**config.mk**
```make
export PLATFORM = asap7
export DESIGN_NAME = wb_arb
export DESIGN_NICKNAME = d
export VERILOG_FILES = /design/src/rtl/wb_arb.sv
export SDC_FILE = /design/constraint.sdc
export NUM_CORES = 1
export LEC_CHECK = 0
export BUFFER_PORTS_ARGS = -buffer_cell BUFx2_ASAP7_75t_R
export CORE_UTILIZATION = 25
export CORNER = TC
export DETAILED_ROUTE_END_ITERATION = 7
export PLACE_DENSITY_LB_ADDON = 0.08
export SKIP_CTS_REPAIR_TIMING = 1
export SYNTH_ARGS = -nofsm -noshare
export SYNTH_HDL_FRONTEND = slang
export SYNTH_SLANG_ARGS = --single-unit
```
**constraint.sdc**
```tcl
# times in ps, capacitances in fF
create_clock -name clk -period 290 [get_ports clk]
set_clock_uncertainty 15 [all_clocks]
set_input_delay 58 -clock clk [delete_from_list [all_inputs] [get_ports clk]]
set_output_delay 58 -clock clk [all_outputs]
set_load 5 [all_outputs]
```
**src/rtl/wb_arb.sv**
```systemverilog
// wb_arb: three-source writeback arbiter with per-source FIFOs and round-robin grant.
// Optional WB_ARB_STATS_EN adds the wb_conflicts contention counter.
module wb_arb #(
  parameter int QDEPTH = 2
) (
  input  logic        clk,
  input  logic        rst,
  input  logic [2:0]  src_valid,
  output logic [2:0]  src_ready,
  input  logic [20:0] src_robid,
  input  logic [95:0] src_result,
  input  logic [2:0]  src_error,
  input  logic [14:0] src_ecause,
  input  logic        rob_flush,
  output logic        wb_valid,
  output logic [6:0]  wb_robid,
  output logic [31:0] wb_result,
  output logic        wb_error,
  output logic [4:0]  wb_ecause
`ifdef WB_ARB_STATS_EN
  ,
  output logic [31:0] wb_conflicts
`endif
);
  localparam int AW = $clog2(QDEPTH);
  localparam logic [AW:0] FULL = (AW+1)'(QDEPTH);
  logic [2:0]  ne;
  logic [44:0] head [3];
  logic [1:0]  last_grant, p0, p1, gnt;
  logic        any;
  always_comb begin
    p0  = last_grant == 2'd2 ? 2'd0 : last_grant + 2'd1;
    p1  = p0 == 2'd2 ? 2'd0 : p0 + 2'd1;
    gnt = ne[p0] ? p0 : ne[p1] ? p1 : last_grant;
    any = |ne;
  end
  for (genvar i = 0; i < 3; i++) begin : g_src
    logic [44:0]   mem [QDEPTH];
    logic [AW-1:0] wp, rp;
    logic [AW:0]   cnt;
    logic          push, pop;
    assign src_ready[i] = cnt != FULL;
    assign ne[i]        = cnt != '0;
    assign head[i]      = mem[rp];
    assign push         = src_valid[i] & src_ready[i];
    assign pop          = any & (gnt == 2'(i));
    always_ff @(posedge clk) begin
      if (rst || rob_flush) begin
        cnt <= '0;
        wp  <= '0;
        rp  <= '0;
      end else begin
        if (push) wp <= wp + 1'b1;
        if (pop) rp <= rp + 1'b1;
        cnt <= cnt + (AW+1)'(push) - (AW+1)'(pop);
      end
    end
    always_ff @(posedge clk)
      if (push) mem[wp] <= {src_robid[7*i+:7], src_result[32*i+:32], src_error[i], src_ecause[5*i+:5]};
  end
  always_ff @(posedge clk) begin
    if (rst) begin
      wb_valid   <= 1'b0;
      wb_robid   <= '0;
      wb_result  <= '0;
      wb_error   <= 1'b0;
      wb_ecause  <= '0;
      last_grant <= 2'd2;
    end else if (rob_flush) begin
      wb_valid <= 1'b0;
    end else begin
      wb_valid <= any;
      if (any) begin
        {wb_robid, wb_result, wb_error, wb_ecause} <= head[gnt];
        last_grant <= gnt;
      end
    end
  end
`ifdef WB_ARB_STATS_EN
  always_ff @(posedge clk)
    if (rst) wb_conflicts <= '0;
    else if ((ne[0] & ne[1]) | (ne[0] & ne[2]) | (ne[1] & ne[2])) wb_conflicts <= wb_conflicts + 32'd1;
`endif
endmodule

```
==> PnR_summary.wiki, run 1 <==
{| class="wikitable"
! Metric !! Value
|-
| Status || complete, but fails checks
|-
| Violated checks || setup timing
|-
| Proportion of power drawn by combinational gates || 0.241
|-
| Min-delay worst type || primary input to register
|-
| Fraction of power consumed by sequential logic || 0.471
|-
| R2R depth || 8
|-
| Area after DPL || ~240 um^2
|-
| Smallest setup slack after layout || -19.3 ps
|-
| Maximum number of pins on one net before global-route repair || 47
|-
| Fmax || 3.23 GHz
|-
| Switching share of total power || 0.284
|-
| Height of the chip || around 31 um
|-
| Total negative setup slack || -651 ps
|-
| Antenna cells || 0
|-
| Port-buffer cells || around 190
|-
| Fraction of final layout cells with drive strength greater than 1 || 0.373
|-
| Wire length of the first global-routing pass || approximately 8.5 mm
|-
| Final Core Density || 0.322
|-
| Type of the setup path with the least slack || register to primary output
|-
| Endpoint, Worst Hold || g_src[2].mem[1][27]$_DFFE_PP_
|-
| Hold depth || 4
|-
| Power density cells || about 14,000 mW/mm^2
|-
| Weighted congestion reported at the end of routability-driven placement || roughly 0.55
|-
| Initial DRC count || 310
|-
| Data arrival time of the critical path || around 240 ps
|-
| Netlist Area Pre-Place || approximately 220 um^2
|-
| Part of the Yosys area used for sequential elements || 0.448
|-
| Via count of the first global-routing pass || 13,100
|-
| Worst-Margin Slew || approximately 110 ps
|-
| Number of buffers inserted during clock tree synthesis || 22
|-
| Clock slew seen by the registers of the worst setup and hold paths || around 19 ps
|-
| Slew Limit Fails || 0
|-
| Buffer type at the clock tree root || BUFx8
|-
| Num ports || 190
|-
| Horiz. Die Dim || 31.4 um
|-
| Syn Nets || approximately 1,900
|-
| 1st-pass router iterations || 5
|-
| Peak ir drop on the vdd network || slightly below 0.007 V
|-
| Leak || between 200 and 250 nW
|-
| Critical R2R Launch || g_src[2].cnt[1]$_SDFF_PP0_
|-
| Maximum buffer depth of the clock tree || 3
|-
| Routed length on M3 || around 2.6 mm
|-
| Min-delay src || src_result[85]
|-
| Syn Inst Count || ~1,700
|-
| Setup violators final || between 40 and 50
|-
| Async SR Flop Fraction || 0
|-
| Setup repair after global routing missed its margin || yes
|-
| Final instance area || 276 um^2
|-
| Row count || around 110
|-
| Distinct cell type count after synthesis || 33
|-
| Routed length on M2 || around 3.0 mm
|-
| Endpoint kind of the worst setup timing path || primary output
|-
| Initial standard-cell utilization of the core || 0.253
|-
| Relative max-transition margin || 0.654
|-
| TritonCTS clock tree || built
|-
| Total congestion overflow || 0
|-
| Final hold violation count || 0
|-
| All-layer global routing usage || 0.0704
|-
| Average detailed-routed wire length per instance || between 2 and 2.5 um
|-
| Cell internal pwr || 2.82 mW
|-
| Syn-to-layout area delta || 27.1%
|-
| Sort of element at the start of the critical path || register
|-
| Data required time of the critical path || 217 ps
|-
| Overall die area || 989 um^2
|-
| Fin crit share || 1.07
|-
| Slack of the worst reg-to-reg path || -19 ps
|-
| Placeable Area || 857 um^2
|-
| Total net switching power || about 1.1 mW
|-
| Filler cell count || between 4,000 and 5,000
|-
| Number of H-tree levels || 1
|-
| Clock insertion delay at the later pin of the skew report || around 95 ps
|-
| Syn Area/Cell || 0.125 um^2
|-
| Flip-flop and latch count after synthesis || 333
|-
| Final HPWL from detailed placement || between 4 and 5 mm
|-
| Post-layout min period || about 310 ps
|-
| Nets@finish || approximately 2,400
|-
| Total M4 wirelength after detailed routing || approximately 310 um
|-
| Endpoint of the most critical register-to-register path || wb_result[1]$_SDFFE_PP0P_
|-
| Yosys warning total || 1
|-
| Largest fanout of any net on the critical path || 3
|-
| Max-capacitance violation count || 0
|-
| Relative contribution of the clock network to total power || 0.288
|-
| Routed wire length || 6.11 mm
|-
| ANT nets after route || 0
|-
| Final routed DRC violation total || 0
|-
| CTS Sinks || between 300 and 400
|-
| Synth Flop Type || DFFHQNx1
|-
| Vias per cell || roughly 6.4
|-
| Vias || 16,100
|}
## per-layer routing
metal,GRT usage,up-vias,part of all wire
M3,0.123,550,0.43
M2,0.192,8768,0.50
M4,0.0155,131,0.051
M5,0.0147,0,0.024
M6,0,0,0
M1,-,6693,-
M7,0,-,0
## cells in the mapped netlist, types with 2 or more instances
library cell,count,share of area
AO21x1,365,0.15
NOR2x1,364,0.15
DFFHQNx1,333,0.45
INVx1,193,0.039
BUFx2,111,0.037
OA21x2,96,0.045
NAND2x1,58,0.023
AND3x1,53,0.021
OA211x2,46,0.025
AO221x1,45,0.030
BUFx3,17,0.0069
AND2x2,15,0.0061
XNOR2x2,5,0.0037
AOI21x1,4,0.0022
AOI211x1,3,0.0024
BUFx6f,3,0.0020
OR3x1,3,0.0012
XOR2x2,3,0.0022
AO32x1,2,0.0011
## sequential cells by signal (all words and copies together), names as in the netlist, named ones only
name	cells
g_src.rp	3
wb_robid	7
wb_result	32
g_src.mem	270
g_src.cnt	6
wb_ecause	5
wb_valid	1
wb_error	1
last_grant	2
g_src.wp	3
## cell families after synthesis
group                  count (synthesis)  synth area share
AO/OA/AOI/OAI                        569             0.259
XOR/XNOR                               8           0.00592
buffers and inverters                327            0.0864
flip-flops                           333             0.448
AND/OR/NAND/NOR                      496             0.201
## placed cells by master, fill, tap and decap left out, drive strengths merged
master / count
AO32: 2
OA222: 1
OR2: 2
OA211: 46
XNOR2: 5
CKINVDC: 1
AND3: 53
INV: 201
AND2: 15
AO22: 1
AOI21: 4
AOI211: 3
DFFHQN: 333
AO31: 1
OAI21: 1
OAI22: 1
OA31: 1
NOR2: 364
OR3: 3
AOI22: 1
BUF: 655
NAND2: 58
AO21: 366
AO221: 45
OA21: 96
AND4: 1
XOR2: 3
## power groups by stage
stage	Clock [mW]	Sequential, mW	Combinational, mW
6_report	1.14	1.86	0.947
5_1_grt	1.20	1.87	1.00
4_1_cts	1.16	1.86	0.856
3_5_place_dp	0	1.90	0.852
3_3_place_gp	0	1.90	0.854
2_1_floorplan	0	1.88	0.669
## per-stage QoR
step / power (mW) / hold WS, ps / setup WS [ps] / cells
detailed placement: 2.75 / 55.7 / -5.65 / 2156
finish: 3.94 / 2.70 / -19.3 / 2534
global placement: 2.75 / 55.6 / -5.35 / 2156
CTS: 3.88 / -36.9 / -59.8 / 2195
global route: 4.07 / 0.0529 / -30.6 / 2534
floorplan: 2.55 / 50.7 / 1.14 / 1733
## area by class of cell
class                           count  area [um^2]  area share
Tap cell                          271         7.90      0.0287
Clock inverter                      7        0.612     0.00222
Multi-Input combinational cell   1073          101       0.367
Inverter                          195         8.89      0.0323
Timing Repair Buffer              623         51.3       0.186
Clock buffer                       32         8.38      0.0304
Sequential cell                   333         97.2       0.353
## critical path, cell delays in order, from the launching register on
cell and delay, ps:
DFFHQNx1 64, INVx2 16, NAND2x1 16, BUFx3 24, BUFx6f 21
## how the worst max path moves through the flow
stage / start / endpoint / slack [ps] / depth (start not counted)
after CTS: g_src[1].cnt[1]$_SDFF_PP0_ / src_ready[1] / -60 / 5
after global placement: g_src[0].cnt[1]$_SDFF_PP0_ / wb_result[3]$_SDFFE_PP0P_ / -5 / 6
final: g_src[0].cnt[1]$_SDFF_PP0_ / src_ready[0] / -19 / 4
after floorplan: g_src[2].cnt[1]$_SDFF_PP0_ / g_src[2].mem[0][0]$_DFFE_PP_ / 1 / 7
after detailed placement: g_src[0].cnt[0]$_SDFF_PP0_ / wb_result[0]$_SDFFE_PP0P_ / -6 / 6
after global routing: g_src[0].cnt[0]$_SDFF_PP0_ / src_ready[0] / -31 / 4
No activity file was read; power rests on OpenSTA's default activity.
==> inputs of run 2 (changes only) <==
==> constraint.sdc (replaced) <==
# times in ps, capacitances in fF
create_clock -name clk -period 290 [get_ports clk]
set_clock_uncertainty 15 [all_clocks]
set_input_delay 0 -clock clk [delete_from_list [all_inputs] [get_ports clk]]
set_output_delay 0 -clock clk [all_outputs]
set_load 5 [all_outputs]
==> run 2 against run 1 <==
Effect of this change:
- the flow finishes with violations (hold timing, setup timing)
- sequential share of layout area is 0.90 points lower
- critical endpoint is now wb_result[5]$_SDFFE_PP0P_
- sequential power hardly changed
- fmax is 0.94% higher
- setup slack better by 2.9 ps
- power is 0.21% higher
==> PnR_summary.wiki, run 2 (synthesis gave the netlist of run 1 again) <==
{| class="wikitable"
! Metric !! Value
|-
| Status || complete, but fails checks
|-
| Violated checks || hold timing, setup timing
|-
| Vias || 16,700
|-
| Fraction of final layout cells with drive strength greater than 1 || 0.403
|-
| Setup violators final || 45
|-
| Number of H-tree levels || 1
|-
| Register with the most flip-flops || g_src.mem
|-
| Num ports || 190
|-
| Setup repair after global routing missed its margin || yes
|-
| Power density cells || ~14,000 mW/mm^2
|-
| Syn-to-layout area delta || 30.5%
|-
| Data arrival time of the critical path || 376 ps
|-
| Routed wire length || 6.16 mm
|-
| Clock slew seen by the registers of the worst setup and hold paths || between 15 and 20 ps
|-
| Horiz. Die Dim || 31.4 um
|-
| Maximum buffer depth of the clock tree || 3
|-
| Antenna cells || 0
|-
| Min-delay worst type || primary input to register
|-
| CTS Sinks || 333
|-
| Kind of cell with the highest combined delay on the critical path || compound AO/OA/AOI/OAI gates
|-
| Relative max-transition margin || 0.662
|-
| Placeable Area || roughly 860 um^2
|-
| Final instance area || 283 um^2
|-
| Sort of element at the start of the critical path || register
|-
| 1st-pass router iterations || 4
|-
| Wire length of the first global-routing pass || approximately 8.5 mm
|-
| Final hold violation count || between 200 and 300
|-
| Max-capacitance violation count || 0
|-
| Largest registers ranked by flip-flop count || g_src.mem: 270 flops, wb_result: 32 flops, wb_robid: 7 flops
|-
| Largest register FFs || 270
|-
| Most numerous cell on the critical path || BUFx3
|-
| Port-buffer cells || 189
|-
| Post-layout min period || slightly above 300 ps
|-
| TritonCTS clock tree || built
|-
| Final routed DRC violation total || 0
|-
| Crit-path cells || BUFx3, AO22x2, OA31x2, BUFx3, AND3x1, OA211x2, AO221x1
|-
| Filler cell count || around 4,200
|-
| Largest fanout of any net on the critical path || 8
|-
| Endpoint kind of the worst setup timing path || register
|-
| Data required time of the critical path || around 360 ps
|-
| Overall die area || slightly below 0.001 mm^2
|-
| Highest cell delay on the worst timing path || ~67 ps
|-
| Initial DRC count || about 340
|-
| All-layer global routing usage || 0.0704
|-
| Nets@finish || ~2,500
|-
| Maximum number of pins on one net before global-route repair || 47
|-
| Sum of buffers and inverters on the critical path || 2
|-
| Number of buffers inserted during clock tree synthesis || 22
|-
| Leak || around 250 nW
|-
| Fmax || between 3 and 4 GHz
|-
| Commonest cells after routing, fill and taps aside || BUFx2 (633), AO21x1 (365), NOR2x1 (364)
|-
| Smallest setup slack after layout || -16.4 ps
|-
| Initial standard-cell utilization of the core || 0.253
|-
| Peak ir drop on the vdd network || 0.00663 V
|-
| Vias per cell || roughly 6.3
|-
| Average detailed-routed wire length per instance || roughly 2.3 um
|-
| Fin crit share || 1.06
|-
| Final HPWL from detailed placement || approximately 4.6 mm
|-
| Inst Count DP || roughly 2,200
|-
| Buffer type at the clock tree root || BUFx8
|-
| Weighted congestion reported at the end of routability-driven placement || around 0.55
|-
| Total congestion overflow || 0
|-
| Finished Layout Cells || roughly 2,700
|-
| Row count || around 110
|-
| Area after DPL || approximately 240 um^2
|-
| Type of the setup path with the least slack || register to register
|-
| ANT nets after route || 0
|-
| Slew Limit Fails || 0
|-
| Clock insertion delay at the later pin of the skew report || ~94 ps
|-
| Slowest cell on the critical path || DFFHQNx1
|-
| Height of the chip || between 30 and 40 um
|-
| Final Core Density || 0.330
|-
| Via count of the first global-routing pass || approximately 13,000
|-
| Worst-Margin Slew || approximately 110 ps
|-
| Design Power || slightly below 4 mW
|-
| Most common cell after layout, fill and taps aside || BUFx2
|-
| Tightest hold margin || -84.7 ps
|}
-- run 2: final cells by class --
| class | instances | area [um^2] | area share |
|---|---|---|---|
| clock inverters | 7 | 0.612 | 0.00217 |
| flip-flops and latches | 333 | 97.2 | 0.344 |
| clock buffers | 32 | 8.38 | 0.0296 |
| inverters | 195 | 8.62 | 0.0305 |
| repair buffers | 739 | 59.0 | 0.209 |
| well taps | 271 | 7.90 | 0.0279 |
| multi-input cells | 1073 | 101 | 0.358 |
-- run 2: worst paths after layout --
path                                               startpoint                       endpoint  slack, ps  cells after the start
worst min-delay path                           src_result[48]  g_src[1].mem[1][22]$_DFFE_PP_        -85                      2
worst min register to register  g_src[0].mem[1][40]$_DFFE_PP_  g_src[0].mem[1][40]$_DFFE_PP_         56                      2
worst max-delay path               g_src[0].cnt[0]$_SDFF_PP0_      wb_result[5]$_SDFFE_PP0P_        -16                      7
worst max register to register     g_src[0].cnt[0]$_SDFF_PP0_      wb_result[5]$_SDFFE_PP0P_        -16                      7
-- run 2: worst register-to-register path, stage delays in order (launching register included) --
cell and delay, ps:
DFFHQNx1 67, BUFx3 29, AO22x2 26, OA31x2 44, BUFx3 36, AND3x1 20
OA211x2 30, AO221x1 31
-- run 2: metal layers --
metal  track usage  vias up  wire length (um)
M5          0.0147        0               168
M1               -     6925                 -
M6               0        0                 0
M4          0.0155      131               340
M7               0        -                 0
M3           0.123      568              2630
M2           0.192     9046              3020
-- run 2: where the power goes --
| group | switching, mW | internal (mW) |
|---|---|---|
| clock network | 0.523 | 0.613 |
| logic | 0.433 | 0.522 |
| registers | 0.163 | 1.69 |
| total | 1.12 | 2.83 |
-- run 2: through the flow --
stage                     setup WS (ps)  TNS (ps)
final                             -16.4      -616
after global routing              -26.6     -1145
after CTS                         -15.2      -403
after detailed placement          -5.65      -161
after global placement            -5.35      -125
after floorplan                    1.14         0
==> inputs of run 3 (changes only) <==
--- a/config.mk
+++ b/config.mk
@@ -8,3 +8,5 @@
 export BUFFER_PORTS_ARGS = -buffer_cell BUFx2_ASAP7_75t_R
-export CORE_UTILIZATION = 25
+export CELL_PAD_IN_SITES_DETAIL_PLACEMENT = 2
+export CELL_PAD_IN_SITES_GLOBAL_PLACEMENT = 2
+export CORE_UTILIZATION = 35
 export CORNER = TC
==> constraint.sdc (replaced) <==
# times in ps, capacitances in fF
create_clock -name clk -period 290 [get_ports clk]
set_clock_uncertainty 15 [all_clocks]
set_input_delay 14.5 -clock clk [delete_from_list [all_inputs] [get_ports clk]]
set_output_delay 14.5 -clock clk [all_outputs]
set_load 5 [all_outputs]
==> run 3 against run 2 <==
Effect of this change:
- the flow still finishes with violations (hold timing, setup timing)
- hold slack better by 17 ps
- global-route usage is 2.1 points higher
- sequential power hardly changed
- power shrank 1.7%
- cell count fell by 5.4%
- register-to-register slack better by 5 ps
- combinational power rose by 0.4%
- fmax grew 1.6%
- critical path type unchanged
- largest power group unchanged
==> PnR_summary.wiki, run 3 (synthesis gave the netlist of run 1 again) <==
{| class="wikitable"
! Metric !! Value
|-
| Status || complete, but fails checks
|-
| Violated checks || hold timing, setup timing
|-
| Most common cell after layout, fill and taps aside || BUFx2
|-
| Peak ir drop on the vdd network || around 0.0042 V
|-
| ANT nets after route || 0
|-
| Num ports || 190
|-
| Syn-to-layout area delta || 27.4%
|-
| Weighted congestion reported at the end of routability-driven placement || between 0.5 and 0.6
|-
| All-layer global routing usage || 0.0918
|-
| Clock slew seen by the registers of the worst setup and hold paths || about 18 ps
|-
| Average detailed-routed wire length per instance || around 2.6 um
|-
| Final Core Density || 0.452
|-
| Final routed DRC violation total || 0
|-
| Maximum number of pins on one net before global-route repair || 71
|-
| Horiz. Die Dim || roughly 27 um
|-
| Multi-input logic area || between 100 and 150 um^2
|-
| Endpoint kind of the worst setup timing path || register
|-
| Placeable Area || roughly 610 um^2
|-
| Vias || 17,000
|-
| Leak || 243 nW
|-
| Fin crit share || 1.04
|-
| Buffer type at the clock tree root || BUFx8
|-
| Post-layout min period || 302 ps
|-
| Area of all sequential standard cells || between 90 and 100 um^2
|-
| Clock insertion delay at the later pin of the skew report || 93 ps
|-
| TritonCTS clock tree || built
|-
| Largest registers ranked by flip-flop count || g_src.mem: 270 flops, wb_result: 32 flops, wb_robid: 7 flops
|-
| Type of the setup path with the least slack || register to register
|-
| Final instance area || approximately 280 um^2
|-
| Setup violators final || 32
|-
| Tightest hold margin || -68.0 ps
|-
| Via count of the first global-routing pass || approximately 14,000
|-
| Total negative setup slack || -157 ps
|-
| Sort of element at the start of the critical path || register
|-
| Vias per cell || between 6 and 7
|-
| Port-buffer cells || roughly 190
|-
| Number of buffers inserted during clock tree synthesis || 21
|-
| Number of H-tree levels || 1
|-
| Finished Layout Cells || approximately 2,500
|-
| Slew Limit Fails || 0
|-
| CTS Sinks || about 330
|-
| Fraction of final layout cells with drive strength greater than 1 || 0.392
|-
| Largest register FFs || 270
|-
| Initial standard-cell utilization of the core || 0.355
|-
| Setup repair after global routing missed its margin || yes
|-
| Overall die area || about 720 um^2
|-
| Nets@finish || roughly 2,500
|-
| Smallest setup slack after layout || -11.6 ps
|-
| Height of the chip || about 27 um
|-
| Largest fanout of any net on the critical path || 20
|-
| Initial DRC count || ~460
|-
| Commonest cells after routing, fill and taps aside || BUFx2 (613), AO21x1 (365), NOR2x1 (362)
|-
| Inst Count DP || 2,038
|-
| Antenna cells || 0
|-
| Maximum buffer depth of the clock tree || 3
|-
| Data required time of the critical path || 355 ps
|-
| Data arrival time of the critical path || about 370 ps
|-
| Area after DPL || approximately 230 um^2
|-
| Fmax || approximately 3.3 GHz
|-
| Routed wire length || 6.55 mm
|-
| Worst-Margin Slew || 145 ps
|-
| Final HPWL from detailed placement || ~4.3 mm
|-
| Filler cell count || between 3,000 and 4,000
|-
| Wire length of the first global-routing pass || 8.32 mm
|-
| Relative max-transition margin || 0.547
|-
| 1st-pass router iterations || 4
|-
| Min-delay worst type || primary input to register
|-
| Total congestion overflow || 0
|-
| Final hold violation count || 146
|-
| Power density cells || 14,100 mW/mm^2
|-
| Register with the most flip-flops || g_src.mem
|-
| Max-capacitance violation count || 0
|-
| Row count || 91
|}
==> run 3: cell count changes in the layout (fill, tap and decap cells not counted), sizes merged <==
cell     delta
BUF        -52
CKINVDC     +1
INV         -4
==> run 3: critical path, cell delays in order (launching register included) <==
cell	delay [ps]
DFFHQNx2	72
AO22x1	32
OA31x2	43
BUFx24	36
AND3x1	23
OA211x2	31
AO221x1	31
==> run 3: power breakdown <==
group	switching [mW]	internal [mW]	leakage, nW
Sequential	0.167	1.69	76.3
Clock	0.498	0.564	12.4
Combinational	0.443	0.516	154
Total	1.11	2.77	243
==> run 3: final cells by class <==
class                   instances  area share
multi-input cells            1073       0.367
flip-flops and latches        333       0.352
repair buffers                687       0.200
inverters                     195      0.0321
clock buffers                  32      0.0283
well taps                     182      0.0192
clock inverters                 4     0.00143
==> run 3: final timing paths <==
| path | start | slack (ps) | cells after the start | endpoint |
|---|---|---|---|---|
| setup / recovery | g_src[0].cnt[1]$_SDFF_PP0_ | -12 | 6 | wb_result[8]$_SDFFE_PP0P_ |
| setup reg to reg | g_src[0].cnt[1]$_SDFF_PP0_ | -12 | 6 | wb_result[8]$_SDFFE_PP0P_ |
| hold / removal | src_robid[6] | -68 | 2 | g_src[0].mem[0][44]$_DFFE_PP_ |
| hold reg to reg | wb_result[23]$_SDFFE_PP0P_ | 56 | 2 | wb_result[23]$_SDFFE_PP0P_ |
==> run 3: per-stage QoR <==
step	total power, mW	setup WS, ps
2_1_floorplan	2.55	1.14
3_3_place_gp	2.73	2.78
3_5_place_dp	2.74	0.174
4_1_cts	3.78	-6.85
5_1_grt	3.99	-14.8
6_report	3.88	-11.6
==> run 3: layer usage <==
layer | GRT usage | routed length, um | vias up
M2 | 0.241 | 2900 | 9542
M6 | 0 | 0 | 0
M1 | - | - | 6817
M5 | 0.0152 | 143 | 0
M4 | 0.0176 | 305 | 138
M7 | 0 | 0 | -
M3 | 0.174 | 3200 | 525
